==> config.mk <==
export PLATFORM = asap7
export DESIGN_NAME = pulse_scan_ctrl
export DESIGN_NICKNAME = d
export VERILOG_FILES = /design/src/rtl/pulse_scan_ctrl_pkg.sv /design/src/rtl/pulse_scan_ctrl.sv
export SDC_FILE = /design/constraint.sdc
export NUM_CORES = 1
export LEC_CHECK = 0
export ABC_AREA = 1
export BUFFER_PORTS_ARGS = -buffer_cell BUFx2_ASAP7_75t_R
export CAP_MARGIN = 20
export CORE_UTILIZATION = 60
export CORNER = WC
export CTS_BUF_LIST = BUFx8_ASAP7_75t_R
export CTS_CLUSTER_SIZE = 14
export DETAILED_ROUTE_END_ITERATION = 10
export PLACE_DENSITY = 0.82
export SLEW_MARGIN = 5
export SYNTH_ARGS = -nofsm -noshare
export SYNTH_HDL_FRONTEND = slang
export SYNTH_SLANG_ARGS = --single-unit
==> constraint.sdc <==
# times in ps, capacitances in fF
create_clock -name clock -period 1170 [get_ports clock]
set_input_delay 117 -clock clock [delete_from_list [all_inputs] [get_ports clock]]
set_output_delay 117 -clock clock [all_outputs]
set_load 1 [all_outputs]
==> src/rtl/pulse_scan_ctrl_pkg.sv <==
// Shared definitions for the pulse burst sequencer.
// Holds the FSM state encoding (also used by the serial block for status
// readback) and the default handshake timeout.
package pulse_scan_ctrl_pkg;

    localparam int TMO_BX_DEF = 255;

    typedef enum logic [2:0] {
        ST_IDLE      = 3'd0,
        ST_WAIT_RDY  = 3'd1,
        ST_FIRE      = 3'd2,
        ST_WAIT_ACK  = 3'd3,
        ST_WAIT_CMPL = 3'd4,
        ST_GAP       = 3'd5
    } scan_state_t;

endpackage

==> src/rtl/pulse_scan_ctrl.sv <==
// Automated burst sequencer feeding comparator_injector.
// On an accepted start, issues num_pulses single-cycle fire_pulse strobes,
// each handshaked against pulser_ready, with gap_bx idle cycles between a
// pulse completing and the next fire. Reports progress, completion and
// handshake timeouts.
//
// Ports:
//   clock        - system clock
//   reset        - asynchronous active-high reset
//   start        - one-cycle start strobe (ignored while busy)
//   abort        - one-cycle abort strobe, wins over start
//   num_pulses   - pulses per burst, sampled on accepted start
//   gap_bx       - idle cycles between pulse completion and next fire
//   pulser_ready - high when the injector is idle
//   fire_pulse   - one-cycle fire strobe
//   busy         - burst in progress
//   done         - sticky burst finished/aborted flag
//   pulses_sent  - completed pulses in current/last burst
//   timeout_err  - sticky: injector never went busy after a fire
module pulse_scan_ctrl
    import pulse_scan_ctrl_pkg::*;
#(
    parameter int CNT_W  = 16,
    parameter int GAP_W  = 8,
    parameter int TMO_BX = TMO_BX_DEF
) (
    input  logic             clock,
    input  logic             reset,
    input  logic             start,
    input  logic             abort,
    input  logic [CNT_W-1:0] num_pulses,
    input  logic [GAP_W-1:0] gap_bx,
    input  logic             pulser_ready,
    output logic             fire_pulse,
    output logic             busy,
    output logic             done,
    output logic [CNT_W-1:0] pulses_sent,
    output logic             timeout_err
);

    localparam int TMO_W = $clog2(TMO_BX + 1);
    localparam logic [TMO_W-1:0] TMO_LAST = TMO_W'(TMO_BX - 1);

    scan_state_t      state, state_n;
    logic [CNT_W-1:0] num_lat, num_lat_n;
    logic [GAP_W-1:0] gap_lat, gap_lat_n;
    logic [GAP_W-1:0] gap_cnt, gap_cnt_n;
    logic [TMO_W-1:0] tmo_cnt, tmo_cnt_n;
    logic             busy_n, done_n, tmo_err_n;
    logic [CNT_W-1:0] sent_n;

    always_comb begin
        state_n   = state;
        num_lat_n = num_lat;
        gap_lat_n = gap_lat;
        gap_cnt_n = gap_cnt;
        tmo_cnt_n = tmo_cnt;
        busy_n    = busy;
        done_n    = done;
        tmo_err_n = timeout_err;
        sent_n    = pulses_sent;

        if (abort && state != ST_IDLE) begin
            // Count is kept; a fire already issued but not completed is dropped.
            state_n = ST_IDLE;
            busy_n  = 1'b0;
            done_n  = 1'b1;
        end else begin
            case (state)
                ST_IDLE: begin
                    if (start && !abort) begin
                        tmo_err_n = 1'b0;
                        sent_n    = '0;
                        if (num_pulses == '0) begin
                            done_n = 1'b1;
                        end else begin
                            num_lat_n = num_pulses;
                            gap_lat_n = gap_bx;
                            done_n    = 1'b0;
                            busy_n    = 1'b1;
                            state_n   = ST_WAIT_RDY;
                        end
                    end
                end
                ST_WAIT_RDY: begin
                    if (pulser_ready) state_n = ST_FIRE;
                end
                ST_FIRE: begin
                    tmo_cnt_n = '0;
                    state_n   = ST_WAIT_ACK;
                end
                ST_WAIT_ACK: begin
                    if (!pulser_ready) begin
                        state_n = ST_WAIT_CMPL;
                    end else if (tmo_cnt >= TMO_LAST) begin
                        // TMO_BX consecutive ready-high cycles after the fire.
                        tmo_err_n = 1'b1;
                        done_n    = 1'b1;
                        busy_n    = 1'b0;
                        state_n   = ST_IDLE;
                    end else begin
                        tmo_cnt_n = tmo_cnt + 1'b1;
                    end
                end
                ST_WAIT_CMPL: begin
                    if (pulser_ready) begin
                        // pulses_sent < num_lat here, so the increment cannot wrap.
                        sent_n = pulses_sent + 1'b1;
                        if (sent_n == num_lat) begin
                            done_n  = 1'b1;
                            busy_n  = 1'b0;
                            state_n = ST_IDLE;
                        end else if (gap_lat == '0) begin
                            state_n = ST_WAIT_RDY;
                        end else begin
                            gap_cnt_n = gap_lat;
                            state_n   = ST_GAP;
                        end
                    end
                end
                ST_GAP: begin
                    if (gap_cnt == GAP_W'(1)) state_n = ST_WAIT_RDY;
                    else                      gap_cnt_n = gap_cnt - 1'b1;
                end
                default: begin
                    state_n = ST_IDLE;
                    busy_n  = 1'b0;
                end
            endcase
        end
    end

    always_ff @(posedge clock or posedge reset) begin
        if (reset) begin
            state       <= ST_IDLE;
            num_lat     <= '0;
            gap_lat     <= '0;
            gap_cnt     <= '0;
            tmo_cnt     <= '0;
            busy        <= 1'b0;
            done        <= 1'b0;
            timeout_err <= 1'b0;
            pulses_sent <= '0;
            fire_pulse  <= 1'b0;
        end else begin
            state       <= state_n;
            num_lat     <= num_lat_n;
            gap_lat     <= gap_lat_n;
            gap_cnt     <= gap_cnt_n;
            tmo_cnt     <= tmo_cnt_n;
            busy        <= busy_n;
            done        <= done_n;
            timeout_err <= tmo_err_n;
            pulses_sent <= sent_n;
            // Registered strobe: high exactly while the state register holds FIRE.
            fire_pulse  <= (state_n == ST_FIRE);
        end
    end

endmodule

# After elaboration in Yosys (flattened, before gate mapping)
# Cells that the tools add are included.
[totals] ff_bits=63 word_cells=99
[op_classes] add_sub_neg=3 magnitude_cmp=1 n_eq_ne=23 mux=40 bitwise_logic=2 n_reduce_logical=20
[ops] operator="8-bit two-way mux" count=6
[ops] operator="16-bit two-way mux" count=2
[ops] operator="16-bit case mux with 2 select lines" count=1
[ops] operator="8-bit case mux with 2 select lines" count=2
[ops] operator="3-bit two-way mux" count=10
[ops] operator="3-bit inequality test (second input constant)" count=6
[ops] operator="3-bit case mux with 6 select lines" count=1
[ops] operator="16-bit by 1-bit adder with 16-bit output (second input constant)" count=1
[ops] operator="16-bit equality test" count=1
[ops] operator="16-bit zero test" count=1
[ops] operator="2-bit inequality test (second input constant)" count=8
[ops] operator="1-bit two-way mux" count=15
[ops] operator="4-bit AND reduction" count=3
[ops] operator="6-bit AND reduction" count=2
[ops] operator="3-bit by 2-bit equality test with 1-bit output (second input constant)" count=3
[ops] operator="8-bit by 1-bit adder with 8-bit output (second input constant)" count=1
[ops] operator="8-bit by 1-bit equality test with 1-bit output (second input constant)" count=1
[ops] operator="8-bit greater-or-equal comparator (second input constant)" count=1
[ops] operator="8-bit zero test" count=1
[ops] operator="2-bit nonzero test" count=4
[ops] operator="8-bit by 1-bit subtractor with 8-bit output (second input constant)" count=1
[ops] operator="7-bit AND reduction" count=1
[ops] operator="3-bit equality test (second input constant)" count=2
[ops] operator="5-bit AND reduction" count=1
[ops] operator="other kinds (12)" count=14

# Logic depth before layout (Yosys ltp)
# Gate-level depths: netlist (run 1).
[logic_depth] word_depth=7 mapped_depth=15 depth_no_buf=14

# Worst setup path before layout (run 1)
# OpenSTA, ideal clock, no wires.
[synth_path] path_kind="reg2reg" startpoint="register pulses_sent[2]" endpoint="register gap_cnt[0]" setup_ps=36.9 arrival_time_ps=560.6 setup_slack_ps=572.5 path_stages_with_launch=14 n_path_buf=0 path_cell_list="DFFASRHQNx1 -> NOR2x1 -> NAND2x2 -> NOR2x2 -> NAND2x2 -> NAND2x2 -> NAND2x2 -> XNOR2x1 -> NAND2x2 -> NOR2x2 -> NAND2x2 -> AOI21x1 -> OAI21x1 -> NAND2x1"
[synth_via] elab_chain_cells=4
[synth_rtl] element="from (decl)" line_no="pulse_scan_ctrl.sv:37" text="output logic [CNT_W-1:0] pulses_sent,"
[synth_rtl] element="from (signal assigned)" line_no="pulse_scan_ctrl.sv:154" text="pulses_sent <= sent_n;"
[synth_rtl] element="16-bit by 1-bit adder with 16-bit output" line_no="pulse_scan_ctrl.sv:108" text="sent_n = pulses_sent + 1'b1;"
[synth_rtl] element="16-bit equality test" line_no="pulse_scan_ctrl.sv:109" text="if (sent_n == num_lat) begin"
[synth_rtl] element="2-bit inequality test (no line)"
[synth_rtl] element="6-bit AND reduction (no line)"
[synth_rtl] element="to (signal assigned)" line_no="pulse_scan_ctrl.sv:149" text="gap_cnt <= gap_cnt_n;"
[synth_rtl] element="to (decl)" line_no="pulse_scan_ctrl.sv:47" text="logic [GAP_W-1:0] gap_cnt, gap_cnt_n;"
# No other way between the ends.
# A chain may end at the register's enable or synchronous reset.

# Final worst setup path (run 1)
[layout_path] startpoint="register pulses_sent[0]" endpoint="register gap_cnt[4]"
# The elaborated chain is that of the path after synthesis.

==> metrics.cfg, run 1 <==
[setup_path]
endpoint_kind=register
arrival_ps=739
crit_start=pulses_sent[0]
ff2ff_path_depth=13
reg2reg_to=gap_cnt[4]
crit_type=register to register
r2r_start=pulses_sent[0]
cp_max_fo=8
required_ps=1215
endpoint=gap_cnt[4]
start_kind=register
r2r_setup_slack_ps=476

[sta]
fin_skew_ps=4.446
finalHoldViolCount=0
finalCritPeriodShare_pct=59.30
whs_ps=71.94
rsz0062_at_grt=no
tightest_slew_ps=227.1
fin_tns_setup_ps=0
setup_viol=0
fmax_ghz=1.441
drv_slew=0
final_period_minus_worst_setup_slack_ps=693.9
max_slew_margin_pct=29.02
postLayoutSetupSlackWorst_ps=476.1

[global_route]
m2_usage_pct=22.44
use_m4_pct=2.137
grt_pass1_wl_mm=2.188
grt_pass1_vias=4696
grt_max_degree=34
track_usage_pct=10.24
gr-total-overflow=0
grtUsagem3_pct=22.17
grt-busiest-layer=M2

[cts]
cts_tree=built
cts_sinks=63
cts_inserted_buffers=9
clk_root_buffer_cell=BUFx8
postCtsHoldBufs=0
cts_resized=0
htreeDepth=3
cts_buffer_depth=2
clk_pin_slew_ps=23
clock_latency_ps=76
cts_setup_buffers=0

[power_and_ir_drop]
power_uw=252.4
irDropWorstVdd_mv=1.367
combPwrFrac_pct=47.6
p_per_area_mw_per_mm2=3198
intPower_uw=145.7
power_frac_seq_pct=34.0
switchingPower_uw=105.9
netSwitchingFraction_pct=41.98
leakagePower_uw=0.7316
clkPwrFrac_pct=18.4

[yosys]
synth_area_um2=70.29
ys_ff_latch=63
yosysTopAreaCellShare_pct=33.98
yosys-top-cells-area=DFFASRHQNx1 34%, NOR2x1 9.5%, NAND2x1 7.8%
yosys.area.top_type=DFFASRHQNx1
yosysWarnings=1
ys_seq_area_share_pct=33.98
synth_cell_types=31
syn_area_per_cell_um2=0.1264
synthCells=556

[finish]
drive_gt1_share_pct=17.84
areaGrowthSynthToFinish_pct=12.26
nets=680
fill_cells=568
final_common_cell=INVx1
n_antenna_cell=0
seqCellArea_um2=23.88
multi_input_area_um2=40.33
design_area_um2=78.91
most-common-layout-cells=82 x INVx1, 76 x NOR2x1, 63 x NAND2x1, 63 x DFFASRHQNx1, 63 x TIEHIx1

[worst_hold_path]
hp-class=input port to register

[die]
die_area_um2=164.4
die_w_um=12.82
core-area_um2=113.2
start_util_pct=62.12
io_pins=49
die_y_um=12.82
num_rows=39

[detailed_routing]
viasPerCell=6.733
dr.pass1.iters=4
vias=4942
drc_errors=0
route.antenna.remaining_nets=0
post_drt_wl_per_cell_um=1.817
drt-initial-drc-count=131
drt-total-wl_mm=1.334

[place]
io_buffers=48
hpwl_mm=1.038
placed_cell_area_um2=76.60
gp_congestion=0.5413
preCtsSetupSlack_ps=477.6

[job]
cap_violations=0

[run_status]
outcome=completed

-- stage by stage --
stage	util (%)	instances
final	69.73	734
after global routing	69.73	734
after CTS	69.73	734
after detailed placement	67.70	718
after global placement	67.70	718
after floorplan	-	618
-- registers in the layout, indices dropped and copies added, names as in the netlist --
name         flops
gap_lat          8
pulses_sent     16
num_lat         16
done             1
timeout_err      1
gap_cnt          8
busy             1
state            3
fire_pulse       1
tmo_cnt          8
-- critical path: stages (launching register included) --
cell         delay (ps)
DFFASRHQNx1         141
NOR2x2               78
NAND2x2              64
NOR2x2               47
NAND2x2              42
NAND2x2              23
NAND2x2              23
XNOR2x1              43
NAND2x2              23
NOR2x2               21
NAND2x2              23
AOI21x1              71
OAI21x1              34
NAND2x1              26
-- final cells by class --
class,count,share of cell area [%]
Clock inverter,5,0.4804
Multi-Input combinational cell,380,51.11
Clock buffer,11,2.439
Sequential cell,63,30.27
Inverter,84,4.712
Tap cell,78,2.882
Timing Repair Buffer,50,4.619
Tie cell,63,3.492
-- worst min path at each step --
stage                     startpoint         end  slack (ps)  depth (start not counted)
final                      gap_bx[3]  gap_lat[3]          72                          2
after global routing       gap_bx[3]  gap_lat[3]          69                          2
after CTS                  gap_bx[3]  gap_lat[3]          70                          2
after detailed placement        busy        busy          84                          1
after global placement          busy        busy          84                          1
after floorplan                 busy        busy          80                          1
-- synthesized netlist by cell type (all sizes together) --
master and count:
INV 84, NOR2 81, NAND2 73, DFFASRHQN 63
AO21 45, OAI21 35, BUF 28, AOI21 26
AND3 21, NAND3 21, AO32 16, AND2 12
NOR3 12, XOR2 10, OA21 6, AND4 5
XNOR2 5, OR3 4, AOI211 2, OR4 2
OR5 2, OA211 1, OR2 1, TIEHI 1
-- power by group through the flow --
| stage | Clock (uW) | Combinational [uW] | Sequential, uW |
|---|---|---|---|
| after detailed placement | 0 | 119 | 86.5 |
| after floorplan | 0 | 110 | 82.2 |
| after global placement | 0 | 117 | 86.1 |
| after global routing | 48.3 | 126 | 87.3 |
| after CTS | 46.8 | 120 | 85.8 |
| final | 46.5 | 120 | 85.7 |
-- kinds of logic (layout without fill, tap and decap cells) --
kind of cell,after synthesis,in the layout,share of synthesized area [%]
and+or+nand+nor,234,234,34.02
AOI/OAI and AO/OA,131,131,19.91
buffers and inverters,112,150,8.587
DFF,63,63,33.98
xor gates and xnor gates,15,15,3.443
other,1,63,0.06223
-- layer usage --
metal / wire (um) / part of all wire (%)
M5: 44 / 3.3
M2: 454 / 34
M6: 0 / 0
M7: 0 / 0
M4: 121 / 9.1
M3: 713 / 53
Note: power is estimated with default switching activity, not from simulation.
==> inputs of run 2 (changes only) <==
--- a/config.mk
+++ b/config.mk
@@ -8,12 +8,12 @@
 export ABC_AREA = 1
 export BUFFER_PORTS_ARGS = -buffer_cell BUFx2_ASAP7_75t_R
 export CAP_MARGIN = 20
-export CORE_UTILIZATION = 60
+export CORE_UTILIZATION = 56
 export CORNER = WC
 export CTS_BUF_LIST = BUFx8_ASAP7_75t_R
 export CTS_CLUSTER_SIZE = 14
 export DETAILED_ROUTE_END_ITERATION = 10
-export PLACE_DENSITY = 0.82
+export PLACE_DENSITY = 0.8
 export SLEW_MARGIN = 5
 export SYNTH_ARGS = -nofsm -noshare
 export SYNTH_HDL_FRONTEND = slang
==> constraint.sdc (replaced) <==
# times in ps, capacitances in fF
create_clock -name clock -period 570 [get_ports clock]
set_input_delay 57 -clock clock [delete_from_list [all_inputs] [get_ports clock]]
set_output_delay 57 -clock clock [all_outputs]
set_load 1 [all_outputs]
==> run 2 against run 1 <==
Count of clock-buffer cells in the layout shrank 1. Global-route usage fell by 0.30 points. Hold slack worse by 60 ps. Wire length up 4.6%. Register-to-register slack got worse by 470 ps. First-iteration DRC count shrank 28%. Fmax up 23%.
==> metrics.cfg, run 2 (same netlist as run 1, synthesis figures left out) <==
[run_status]
outcome=completed

[place]
placed_cell_area_um2=79.29  ; +3.5%
preCtsSetupSlack_ps=-1.876  ; -479.5 ps
hpwl_mm=1.078  ; +3.8%
gp_congestion=0.5435  ; +0.41%
io_buffers=48  ; unchanged
place_inst=754  ; +5.0%

[detailed_routing]
viasPerCell=6.621  ; -1.7%
m2_length_um=474  ; +4.4%
dr.pass1.iters=4  ; unchanged
vias=5211  ; +5.4%
highest_layer=M5
route.m3.wl_um=749  ; +5.0%
route.antenna.remaining_nets=0  ; unchanged
drt-initial-drc-count=94  ; -28%
routed-wl-m4_um=124  ; +2.5%
post_drt_wl_per_cell_um=1.774  ; -2.4%
drt-total-wl_mm=1.396  ; +4.6%
drc_errors=0  ; unchanged

[sta]
final_period_minus_worst_setup_slack_ps=566.3  ; -127.5 ps
finalHoldViolCount=0  ; unchanged
fmax_ghz=1.766  ; +23%
setup_viol=0  ; unchanged
finalCritPeriodShare_pct=99.36  ; +40 points
max_slew_margin_pct=11.38  ; -18 points
drv_slew=0  ; unchanged
tightest_slew_ps=283.6  ; +56.47 ps
postLayoutSetupSlackWorst_ps=3.652  ; -472.5 ps
rsz0062_at_grt=yes
fin_skew_ps=3.644  ; -0.8016 ps

[cts]
clock_latency_ps=75  ; about the same
cts_buffer_depth=2  ; unchanged
clk_root_buffer_cell=BUFx8
cts_tree=built
htreeDepth=3  ; unchanged
clk_pin_slew_ps=20  ; -3 ps
postCtsHoldBufs=0  ; unchanged
cts_sinks=63  ; unchanged
cts_inserted_buffers=9  ; unchanged

[die]
io_pins=49  ; unchanged
core-area_um2=123.1  ; +8.8%
num_rows=41  ; +5.1%
die_y_um=13.20  ; +3.0%
die_area_um2=174.3  ; +6.0%
die_w_um=13.20  ; +3.0%
start_util_pct=57.08  ; -5.0 points

[finish]
multi_input_area_um2=40.98  ; +1.6%
most-common-layout-cells=84 x INVx1, 82 x BUFx2, 73 x NOR2x1, 63 x DFFASRHQNx1, 63 x TIEHIx1
final_common_cell=INVx1
stdcell_count=787  ; +7.2%
drive_gt1_share_pct=24.54  ; +6.7 points
seqCellArea_um2=23.88  ; unchanged
largestRegisters=num_lat (16), pulses_sent (16)
design_area_um2=83.59  ; +5.9%
areaGrowthSynthToFinish_pct=18.92
nets=730  ; +7.4%
fill_cells=614  ; +8.1%
n_antenna_cell=0  ; unchanged

[setup_path]
crit_type=register to register
arrival_ps=611  ; -128 ps
start_kind=register
required_ps=614  ; -601 ps
cp_max_fo=8  ; unchanged
endpoint_kind=register

[global_route]
gr-total-overflow=0  ; unchanged
track_usage_pct=9.941  ; -0.30 points
grt_pass1_vias=4894  ; +4.2%
grt_max_degree=56  ; +65%
grt_pass1_wl_mm=2.258  ; +3.2%

[power_and_ir_drop]
p_per_area_mw_per_mm2=6136  ; +92%
leakagePower_uw=0.8494  ; +16%
irDropWorstVdd_mv=2.738  ; +100%

[job]
cap_violations=0  ; unchanged

[worst_hold_path]
hp-class=input port to register

-- run 2: cell types whose count changed in the layout (fill, tap and decap cells not counted), moves of 3 or more --
cell	change
NAND2x1	-5
NOR2x1	-3
BUFx3	+13
NAND2x2	+5
BUFx2	+32
NOR2x2	+3
BUFx6f	+5
-- run 2: final cells by class --
type | count | area share [%]
clock buffer | 10 | 2.093
clock inverter | 5 | 0.2791
inverter | 84 | 4.483
multi-input combinational | 380 | 49.03
sequential | 63 | 28.57
tap | 82 | 2.861
tie | 63 | 3.297
timing repair buffer | 100 | 9.384
-- run 2: final timing paths --
| path | from | to | slack (ps) | depth (start not counted) |
|---|---|---|---|---|
| setup / recovery | pulses_sent[2] | gap_cnt[5] | 4 | 13 |
| hold reg to reg | busy | busy | 84 | 1 |
| max in group asynchronous | reset | pulses_sent[7] | 366 | 3 |
| hold / removal | gap_bx[5] | gap_lat[5] | 12 | 2 |
| min in group asynchronous | reset | gap_lat[2] | 40 | 2 |
| setup reg to reg | pulses_sent[2] | gap_cnt[5] | 4 | 13 |
-- run 2: what timing repair did --
action	4_1_cts	5_1_grt
setup endpoints to repair	9	13
setup buffers	5	13
pin swaps	2	26
gates resized for setup	3	19
-- run 2: per-stage QoR --
step                power [uW]  utilization [%]  setup TNS [ps]  hold WS [ps]
detailed placement       426.4            64.39          -4.218         85.32
finish                   512.9            67.88               0         12.28
floorplan                393.8                -          -116.4         67.22
global route             533.5            67.88          -44.73         8.089
global placement         421.5            64.39               0         84.14
CTS                      510.4            66.40         -0.2422         10.52
-- run 2: power by group --
group	internal [uW]	switching, uW	total, uW
Clock	47.7	35.5	83.2
Combinational	118	137	255
Sequential	133	41.9	175
Total	298	214	513
-- run 2: routing by layer --
metal | vias to the layer above | global-route usage (%)
M2 | 2827 | 21.79
M3 | 313 | 21.09
M5 | 0 | 3.655
M6 | 0 | 0
M4 | 46 | 2.011
M7 | - | 0
M1 | 2025 | -
-- run 2: worst max-delay path, stage by stage, from the launching register on --
cell and delay, ps:
DFFASRHQNx1 108, NOR2x2 43, BUFx3 42, NAND3x1 35, BUFx3 45, NAND2x1 27, XOR2x2 57, NOR3x1 25
NAND3x1 29, OAI21x1 21, AOI21x1 23, BUFx6f 38, NAND2x1 19, NAND2x1 18
==> inputs of run 3 (changes only) <==
--- a/config.mk
+++ b/config.mk
@@ -13,7 +13,7 @@
 export CTS_BUF_LIST = BUFx8_ASAP7_75t_R
 export CTS_CLUSTER_SIZE = 14
 export DETAILED_ROUTE_END_ITERATION = 10
-export PLACE_DENSITY = 0.8
+export PLACE_DENSITY = 0.87
 export SLEW_MARGIN = 5
 export SYNTH_ARGS = -nofsm -noshare
 export SYNTH_HDL_FRONTEND = slang
==> run 3 against run 2 <==
Setup slack got worse by 4.1 ps. Utilization shrank 0.20 points. Sequential share of layout area is 0.085 points higher. The flow now finishes with violations (setup timing). First-iteration DRC count rose by 4.3%. Clock skew increased by 1.1 ps. Critical path type unchanged. Critical endpoint is now gap_cnt[4].
==> metrics.cfg, run 3 (same netlist as run 1, synthesis figures left out) <==
[power_and_ir_drop]
p_per_area_mw_per_mm2=6303  ; +2.7%
leakagePower_uw=0.8384  ; -1.3%
irDropWorstVdd_mv=3.534  ; +29%

[cts]
cts_tree=built
htreeDepth=3  ; unchanged
clk_root_buffer_cell=BUFx8
postCtsHoldBufs=0  ; unchanged
cts_inserted_buffers=9  ; unchanged
clk_pin_slew_ps=22  ; +2 ps
clock_latency_ps=76  ; about the same
cts_sinks=63  ; unchanged
cts_buffer_depth=2  ; unchanged

[worst_hold_path]
hp-class=input port to register
min_path_cells=2  ; unchanged
hold_path.startpoint=gap_bx[4]
holdPathEnd=gap_lat[4]

[finish]
n_antenna_cell=0  ; unchanged
most-common-layout-cells=81 x INVx1, 81 x BUFx2, 73 x NOR2x1, 63 x DFFASRHQNx1, 63 x TIEHIx1
areaGrowthSynthToFinish_pct=18.56
drive_gt1_share_pct=24.39  ; -0.15 points
fin_util_pct=67.68  ; -0.20 points
nets=725  ; -0.68%
largestRegisters=num_lat (16), pulses_sent (16)
design_area_um2=83.34  ; -0.30%

[global_route]
grt_max_degree=51  ; -8.9%
grt_pass1_wl_mm=2.308  ; +2.2%
gr-total-overflow=0  ; unchanged
grt_pass1_vias=5101  ; +4.2%
track_usage_pct=10.14  ; +0.19 points

[detailed_routing]
route.antenna.remaining_nets=0  ; unchanged
routed-wl-m4_um=130  ; +4.8%
route.m3.wl_um=777  ; +3.7%
m2_length_um=460  ; -3.0%
vias=5261  ; +0.96%
drc_errors=0  ; unchanged
drt-total-wl_mm=1.414  ; +1.3%
drt-initial-drc-count=98  ; +4.3%
post_drt_wl_per_cell_um=1.806  ; +1.8%
viasPerCell=6.719  ; +1.5%
dr.pass1.iters=4  ; unchanged

[place]
hpwl_mm=1.110  ; +3.0%
placed_cell_area_um2=79.27  ; about the same
gp_congestion=0.5477  ; +0.77%
preCtsSetupSlack_ps=-4.942  ; -3.066 ps
io_buffers=48  ; unchanged

[sta]
fmax_ghz=1.753  ; -0.72%
fin_skew_ps=4.759  ; +1.115 ps
finalHoldViolCount=0  ; unchanged
postLayoutSetupSlackWorst_ps=-0.4373  ; -4.090 ps
final_period_minus_worst_setup_slack_ps=570.4  ; +4.090 ps
setup_viol=2  ; +2
drv_slew=0  ; unchanged
finalCritPeriodShare_pct=100.1  ; +0.72 points
rsz0062_at_grt=yes
tightest_slew_ps=224.5  ; -59.15 ps
max_slew_margin_pct=29.86  ; +18 points

[run_status]
outcome=finished, violations left
failed_checks=setup timing

[die]
die_w_um=13.20  ; unchanged
core-area_um2=123.1  ; unchanged
num_rows=41  ; unchanged
die_y_um=13.20  ; unchanged
start_util_pct=57.08  ; unchanged
die_area_um2=174.3  ; unchanged
io_pins=49  ; unchanged

[setup_path]
reg2reg_to=gap_cnt[4]
endpoint_kind=register
crit_type=register to register
arrival_ps=615  ; +4 ps
r2r_setup_slack_ps=-0.4  ; -4 ps
ff2ff_path_depth=14  ; +1
required_ps=614  ; about the same
start_kind=register
cp_max_fo=8  ; unchanged
r2r_start=pulses_sent[3]

[job]
cap_violations=0  ; unchanged

## run 3: changes by cell type in the layout (fill, tap and decap cells not counted)
| cell | change |
|---|---|
| BUFx8 | +2 |
| BUFx6f | -1 |
| INVx1 | -3 |
| NAND2x2 | -1 |
| INVx2 | +1 |
| AND2x2 | +1 |
| INVx3 | +1 |
| BUFx2 | -1 |
| AND2x4 | -1 |
| NAND2x1 | +1 |
| BUFx3 | -3 |
## run 3: per-layer routing
metal | GRT usage [%] | vias to the layer above | share of wire (%)
M4 | 1.944 | 46 | 9.2
M1 | - | 2017 | -
M5 | 3.163 | 0 | 3.2
M7 | 0 | - | 0
M6 | 0 | 0 | 0
M2 | 21.07 | 2839 | 33
M3 | 22.91 | 359 | 55
## run 3: final cells by class
class                           instances  area [um^2]
Fill cell                             611        39.80
Clock inverter                          4       0.2333
Multi-Input combinational cell        380        40.87
Timing Repair Buffer                   95        7.363
Sequential cell                        63        23.88
Tap cell                               82        2.391
Tie cell                               63        2.756
Clock buffer                           12        2.100
Inverter                               84        3.747
## run 3: power by group
part           total [uW]  internal [uW]  switching, uW  leakage, uW
Sequential            174            133           41.7        0.132
Combinational         255            118            137        0.664
Clock                95.5           57.0           38.5       0.0424
## run 3: through the flow
| step | total power, uW | instances | hold slack [ps] | TNS [ps] |
|---|---|---|---|---|
| global placement | 420.8 | 754 | 83.37 | 0 |
| detailed placement | 427.0 | 754 | 83.28 | -25.53 |
| CTS | 522.9 | 778 | 10.58 | -0.9371 |
| global route | 544.5 | 783 | 7.541 | -177.9 |
| finish | 525.3 | 783 | 11.08 | -0.5398 |
| floorplan | 393.8 | 618 | 67.22 | -116.4 |
## run 3: worst max path at each step
stage / start / to / slack (ps) / depth (start not counted)
after global placement: pulses_sent[6] / gap_cnt[5] / 10 / 15
final: pulses_sent[3] / gap_cnt[4] / -0.4 / 14
after global routing: pulses_sent[3] / gap_cnt[0] / -19 / 14
after CTS: pulses_sent[4] / gap_cnt[4] / -0.9 / 14
after floorplan: pulses_sent[2] / gap_cnt[0] / -15 / 13
after detailed placement: pulses_sent[6] / state[0] / -5 / 14
## run 3: critical path, stage by stage (launching register included)
cell and delay [ps]:
DFFASRHQNx1 112, NOR2x2 45, NAND2x2 45, NOR2x2 37
NAND2x2 36, NAND2x2 21, NAND2x2 28, XNOR2x1 44
NAND2x2 24, NOR2x2 22, NAND2x2 18, AOI21x1 21
BUFx6f 38, OAI21x1 19, NAND2x1 22
## run 3: what timing repair did
| item | CTS | global route |
|---|---|---|
| resized for setup | 2 | 17 |
| setup endpoints to repair | 12 | 12 |
| endpoints found under the hold margin | 0 | 0 |
| pin swaps | 3 | 13 |
| setup buffers | 8 | 5 |
| gates cloned | 0 | 0 |
